===== config.mk =====
export PLATFORM = ihp-sg13g2
export DESIGN_NAME = multicycle_control_fsm
export DESIGN_NICKNAME = d
export VERILOG_FILES = /design/src/rtl/multicycle_control_fsm.sv
export SDC_FILE = /design/constraint.sdc
export NUM_CORES = 1
export LEC_CHECK = 0
export ABC_AREA = 1
export BUFFER_PORTS_ARGS = -buffer_cell sg13g2_buf_2
export CAP_MARGIN = 30
export CORE_AREA = 20 20 83 86
export CTS_CLUSTER_SIZE = 7
export DETAILED_ROUTE_END_ITERATION = 7
export DIE_AREA = 0 0 103 106
export PLACE_DENSITY = 0.64
export SLEW_MARGIN = 20
export SYNTH_ARGS = -nofsm -noshare
export SYNTH_HDL_FRONTEND = slang
export SYNTH_SLANG_ARGS = --single-unit

===== constraint.sdc =====
create_clock -name clk -period 1.2 [get_ports clk]
set_input_delay 0 -clock clk [delete_from_list [all_inputs] [get_ports clk]]
set_output_delay 0 -clock clk [all_outputs]
set_load 0.02 [all_outputs]

===== src/rtl/multicycle_control_fsm.sv =====
// Multi-cycle MIPS sequencing controller.
// Moore outputs from state; mem_ready qualifies FETCH/MEMRD/MEMWR.
module multicycle_control_fsm #(
  parameter int STATE_W = 4
) (
  input  logic               clk,
  input  logic               reset,
  input  logic [5:0]         op_code,
  input  logic               zero,
  input  logic               mem_ready,
  output logic               PCEn,
  output logic               IorD,
  output logic               MemWrite,
  output logic               IRWrite,
  output logic               RegDst,
  output logic               MemtoReg,
  output logic               RegWrite,
  output logic               ALUSrcA,
  output logic [1:0]         ALUSrcB,
  output logic [1:0]         ALUOp,
  output logic [1:0]         PCSrc,
  output logic               Jal,
  output logic               Lui,
  output logic               instr_done,
  output logic               illegal_op,
  output logic [STATE_W-1:0] state
);

  typedef enum logic [3:0] {
    FETCH   = 4'd0,
    DECODE  = 4'd1,
    MEMADR  = 4'd2,
    MEMRD   = 4'd3,
    MEMWB   = 4'd4,
    MEMWR   = 4'd5,
    EXEC    = 4'd6,
    ALUWB   = 4'd7,
    BRANCH  = 4'd8,
    IEXEC   = 4'd9,
    IWB     = 4'd10,
    JUMP    = 4'd11,
    JAL     = 4'd12,
    LUI     = 4'd13,
    ILLEGAL = 4'd14,
    UNUSED  = 4'd15
  } state_t;

  localparam logic [5:0] OP_R    = 6'b000000;
  localparam logic [5:0] OP_LW   = 6'b100011;
  localparam logic [5:0] OP_SW   = 6'b101011;
  localparam logic [5:0] OP_BEQ  = 6'b000100;
  localparam logic [5:0] OP_ADDI = 6'b001000;
  localparam logic [5:0] OP_ANDI = 6'b001100;
  localparam logic [5:0] OP_ORI  = 6'b001101;
  localparam logic [5:0] OP_SLTI = 6'b001010;
  localparam logic [5:0] OP_J    = 6'b000010;
  localparam logic [5:0] OP_JAL  = 6'b000011;
  localparam logic [5:0] OP_LUI  = 6'b001111;

  state_t     st;
  state_t     nxt;
  logic [5:0] op_q;
  logic       pcwrite;
  logic       branch;

  // State register; opcode is latched in DECODE so later IR changes are ignored
  always_ff @(posedge clk or posedge reset) begin
    if (reset) begin
      st   <= FETCH;
      op_q <= 6'd0;
    end else begin
      st <= nxt;
      if (st == DECODE) op_q <= op_code;
    end
  end

  assign state = STATE_W'(st);

  // Next-state and Moore output decode; reset blanks every output at once
  always_comb begin
    nxt        = st;
    pcwrite    = 1'b0;
    branch     = 1'b0;
    IorD       = 1'b0;
    MemWrite   = 1'b0;
    IRWrite    = 1'b0;
    RegDst     = 1'b0;
    MemtoReg   = 1'b0;
    RegWrite   = 1'b0;
    ALUSrcA    = 1'b0;
    ALUSrcB    = 2'b00;
    ALUOp      = 2'b00;
    PCSrc      = 2'b00;
    Jal        = 1'b0;
    Lui        = 1'b0;
    instr_done = 1'b0;
    illegal_op = 1'b0;
    PCEn       = 1'b0;
    unique case (st)
      FETCH: begin
        ALUSrcB = 2'b01;
        if (mem_ready) begin
          IRWrite = 1'b1;
          pcwrite = 1'b1;
          nxt     = DECODE;
        end
      end
      DECODE: begin
        ALUSrcB = 2'b11;
        case (op_code)
          OP_R:    nxt = EXEC;
          OP_LW:   nxt = MEMADR;
          OP_SW:   nxt = MEMADR;
          OP_BEQ:  nxt = BRANCH;
          OP_ADDI: nxt = IEXEC;
          OP_ANDI: nxt = IEXEC;
          OP_ORI:  nxt = IEXEC;
          OP_SLTI: nxt = IEXEC;
          OP_J:    nxt = JUMP;
          OP_JAL:  nxt = JAL;
          OP_LUI:  nxt = LUI;
          default: nxt = ILLEGAL;
        endcase
      end
      MEMADR: begin
        ALUSrcA = 1'b1;
        ALUSrcB = 2'b10;
        nxt     = (op_q == OP_LW) ? MEMRD : MEMWR;
      end
      MEMRD: begin
        IorD = 1'b1;
        if (mem_ready) nxt = MEMWB;
      end
      MEMWB: begin
        MemtoReg   = 1'b1;
        RegWrite   = 1'b1;
        instr_done = 1'b1;
        nxt        = FETCH;
      end
      MEMWR: begin
        IorD     = 1'b1;
        MemWrite = 1'b1;
        if (mem_ready) begin
          instr_done = 1'b1;
          nxt        = FETCH;
        end
      end
      EXEC: begin
        ALUSrcA = 1'b1;
        ALUOp   = 2'b10;
        nxt     = ALUWB;
      end
      ALUWB: begin
        RegDst     = 1'b1;
        RegWrite   = 1'b1;
        instr_done = 1'b1;
        nxt        = FETCH;
      end
      BRANCH: begin
        ALUSrcA    = 1'b1;
        ALUOp      = 2'b01;
        PCSrc      = 2'b01;
        branch     = 1'b1;
        instr_done = 1'b1;
        nxt        = FETCH;
      end
      IEXEC: begin
        ALUSrcA = 1'b1;
        ALUSrcB = 2'b10;
        ALUOp   = (op_q == OP_ADDI) ? 2'b00 : 2'b11;
        nxt     = IWB;
      end
      IWB: begin
        RegWrite   = 1'b1;
        instr_done = 1'b1;
        nxt        = FETCH;
      end
      JUMP: begin
        PCSrc      = 2'b10;
        pcwrite    = 1'b1;
        instr_done = 1'b1;
        nxt        = FETCH;
      end
      JAL: begin
        PCSrc      = 2'b10;
        pcwrite    = 1'b1;
        RegWrite   = 1'b1;
        Jal        = 1'b1;
        instr_done = 1'b1;
        nxt        = FETCH;
      end
      LUI: begin
        RegWrite   = 1'b1;
        Lui        = 1'b1;
        instr_done = 1'b1;
        nxt        = FETCH;
      end
      ILLEGAL: begin
        illegal_op = 1'b1;
        instr_done = 1'b1;
        nxt        = FETCH;
      end
      default: nxt = FETCH;
    endcase
    PCEn = pcwrite | (branch & zero);
    if (reset) begin
      PCEn       = 1'b0;
      IorD       = 1'b0;
      MemWrite   = 1'b0;
      IRWrite    = 1'b0;
      RegDst     = 1'b0;
      MemtoReg   = 1'b0;
      RegWrite   = 1'b0;
      ALUSrcA    = 1'b0;
      ALUSrcB    = 2'b00;
      ALUOp      = 2'b00;
      PCSrc      = 2'b00;
      Jal        = 1'b0;
      Lui        = 1'b0;
      instr_done = 1'b0;
      illegal_op = 1'b0;
    end
  end

endmodule


==> flow_summary.json <==
{
  "run_status": "finished clean",
  "post-place-cells": 169,
  "yosysUniqueCellTypes": 23,
  "hold_ws_ns": 0.0377,
  "synth-seq-area-share_pct": 30.9,
  "grt_start_max_net_pins": 9,
  "die_outline_area_um2": 10900,
  "initialDrtViolationCount": 54,
  "port_buffers": 31,
  "synthesis.yosys.warnings": 1,
  "postSynthCellCount": 136,
  "taps": 0,
  "synthTopCellsByCount": "30 x nor2_1, 24 x nand2_1, 17 x inv_1",
  "num_antenna_cells": 0,
  "clk_root_buf": "buf_2",
  "crit_arrival_ns": 1.14,
  "period_needed_ns": 1.09,
  "metal3_routed_wirelength_mm": 1.69,
  "internal_power_uw": 1100,
  "first_pass_grt_wire_length_mm": 6.06,
  "postSynthRegisterBits": 10,
  "drv_fanout": 0,
  "max_clock_freq_mhz": 914,
  "antenna_violations_before_repair": 0,
  "fin_cells": 172,
  "drt_first_pass_iters": 4,
  "setup_viol": 0,
  "fin_tns_setup_ns": 0,
  "syn-cell-area_um2": 1580,
  "metal4_wirelength_um": 28,
  "power.share.switching_pct": 40.9,
  "die_height_um": 106,
  "timing.critical_path.max_delay_family": "simple AND/OR/NAND/NOR gates",
  "worst_ir_drop_vdd_mv": 5.52,
  "worst_min_delay_path_class": "input pin to flip-flop",
  "syn-mean-instance-area_um2": 11.6,
  "net_count_of_the_mapped_netlist": 146,
  "numClockSinks": 10,
  "initial_utilization_pct": 42.0,
  "timing.clock.skew_ns": 0.0122,
  "max_slew.worst_pin.slew_ns": 0.176,
  "final_replace_weighted_congestion": 0.507,
  "routed_via_density": 5.49,
  "timing.critical_path.slowest_stage_cell": "dfrbpq_1",
  "startpoint_type": "flip-flop",
  "critical_path_class": "flip-flop to flip-flop",
  "max-slew-margin-rel_pct": 93.0,
  "first_global_vias": 969,
  "worst_ep_required_time_ns": 1.24,
  "dp.final_hpwl_mm": 3.16,
  "utilization_pct": 50.4,
  "routed_wirelength_mm": 3.77,
  "groute.usage.overall_pct": 5.04,
  "route.antenna.remaining_nets": 0,
  "p_clk_share_pct": 6.4,
  "globalRouteOverflowTotal": 0,
  "rr_startpoint": "state[1]$_DFFE_PP0P_",
  "maximum_fanout_encountered_on_the_critical_timing_path": 7,
  "critical_path.endpoint_type": "flip-flop",
  "synth.area.top_cells": "dfrbpq_1 31%, nor2_1 14%, nand2_1 11%",
  "rsz_0062_raised_after_global_routing": "false",
  "post-layout-total-power_uw": 1870,
  "cp_slowest_stage_delay_ns": 0.26,
  "core_region_area_um2": 3770,
  "route.layer.metal2.wl_mm": 2.05,
  "netlist.top_cell.by_area": "dfrbpq_1",
  "cts_htree_levels": 1,
  "fraction_of_power_consumed_by_combinational_cells_pct": 51.3,
  "top_level_port_count": 32,
  "die_w_um": 103,
  "powerDensity_nw_per_um2": 981,
  "drive_above_1_share_pct": 30.8,
  "power.leakage_uw": 0.123,
  "clk-insertion-delay-late_ns": 0.17,
  "power_frac_seq_pct": 42.3,
  "power.switching_uw": 764,
  "fin_crit_sh_pct": 91.2,
  "yosysMostFrequentCell": "nor2_1",
  "timing.final.max_slew_violations": 0,
  "drt_drc_violations_left": 0,
  "worstSetupStartpoint": "state[1]$_DFFE_PP0P_",
  "max_cap_viol_count": 0,
  "cp.buffers_inverters": 2,
  "clock_path_buffers": 2,
  "tritoncts_clock_tree": "built",
  "tritoncts_buffer_count": 3,
  "site_row_count": 16,
  "timing_hold_violations_final": 0,
  "nNetsFinal": 184,
  "synth_ff_type": "dfrbpq_1",
  "timing.critical_path.cells": "inv_4 -> nand2_2 -> nor2_2 -> buf_1 -> mux2_1",
  "route.vias.total": 944,
  "flow.area_growth_from_synthesis_pct": 20.2,
  "routedWlPerCell_um": 21.9,
  "clock_slew_at_reported_path_ffs_ns": 0.07,
  "hold_path.startpoint": "op_code[0]",
  "synth.top_cell.area_share_pct": 30.9,
  "cts_hold_repair.buffers": 0
}
-- worst paths after layout --
path                                        end  slack [ns]  depth (start not counted)
setup / recovery            op_q[1]$_DFFE_PP0P_        0.11                          5
max in group asynchronous   op_q[0]$_DFFE_PP0P_        0.74                          3
min in group asynchronous  state[3]$_DFFE_PP0P_        0.21                          2
hold / removal              op_q[0]$_DFFE_PP0P_        0.04                          3
setup reg to reg            op_q[1]$_DFFE_PP0P_        0.11                          5
hold reg to reg             op_q[2]$_DFFE_PP0P_        0.31                          2
-- cells by family after synthesis --
kind of cell	count (synthesis)	share of synthesized area [%]
DFF	10	30.9
and+or+nand+nor	81	42.6
AOI/OAI and AO/OA	18	11.8
buffers and inverters	23	10.1
muxes	4	4.58
-- sequential cells by signal, indices dropped and copies added (netlist names) --
register,cells
op_q,6
state,4
-- power by group through the flow --
stage | combinational [µW] | sequential, µW | clock, µW
floorplan | 664 | 787 | 0
global placement | 941 | 781 | 0
global route | 1060 | 802 | 139
detailed placement | 938 | 790 | 0
finish | 957 | 789 | 120
CTS | 942 | 782 | 125
-- repair_timing --
item | 4_1_cts | 5_1_grt
setup buffers | 0 | 0
endpoints found under the setup margin | 0 | 4
resized for setup | 0 | 5
-- layout by cell type (no fill, tap or decap) --
| cell type | n |
|---|---|
| nor2_2 | 5 |
| a21oi_2 | 2 |
| nand2b_1 | 1 |
| buf_2 | 35 |
| a21oi_1 | 10 |
| o21ai_1 | 3 |
| nand3b_1 | 1 |
| a22oi_1 | 1 |
| nor2b_1 | 1 |
| nand4_1 | 2 |
| buf_1 | 3 |
| nor2_1 | 28 |
| dfrbpq_1 | 8 |
| nand3_1 | 5 |
| nor3_2 | 3 |
| inv_1 | 17 |
| nand2_2 | 2 |
| nor3_1 | 9 |
| a221oi_1 | 2 |
| mux2_1 | 4 |
| inv_4 | 2 |
| dfrbpq_2 | 2 |
| nand2_1 | 24 |
| inv_2 | 2 |
-- layer usage --
metal / share of wire, % / vias to the layer above / track usage [%]
Metal5: 0 / - / 0
Metal4: 0.74 / 0 / 0
Metal3: 45 / 8 / 7.67
Metal2: 54 / 415 / 13.3
Metal1: - / 521 / -
-- layout make-up --
| type | instances | area, µm² |
|---|---|---|
| Inverter | 21 | 129 |
| Timing Repair Buffer | 35 | 312 |
| Fill cell | 242 | 1870 |
| Multi-Input combinational cell | 103 | 942 |
| Clock buffer | 3 | 27.2 |
| Sequential cell | 10 | 494 |
-- worst register-to-register path: stages, from the launching register on --
cell and delay, ns:
dfrbpq_1 0.26, inv_4 0.06, nand2_2 0.12, nor2_2 0.15
buf_1 0.19, mux2_1 0.19
-- through the flow --
stage | setup WS (ns) | area (µm²)
floorplan | 0.241 | 1580
global placement | 0.145 | 1860
detailed placement | 0.151 | 1860
CTS | 0.0170 | 1890
global route | 0.00338 | 1900
finish | 0.106 | 1900
No activity file was read; power rests on OpenSTA's default activity.
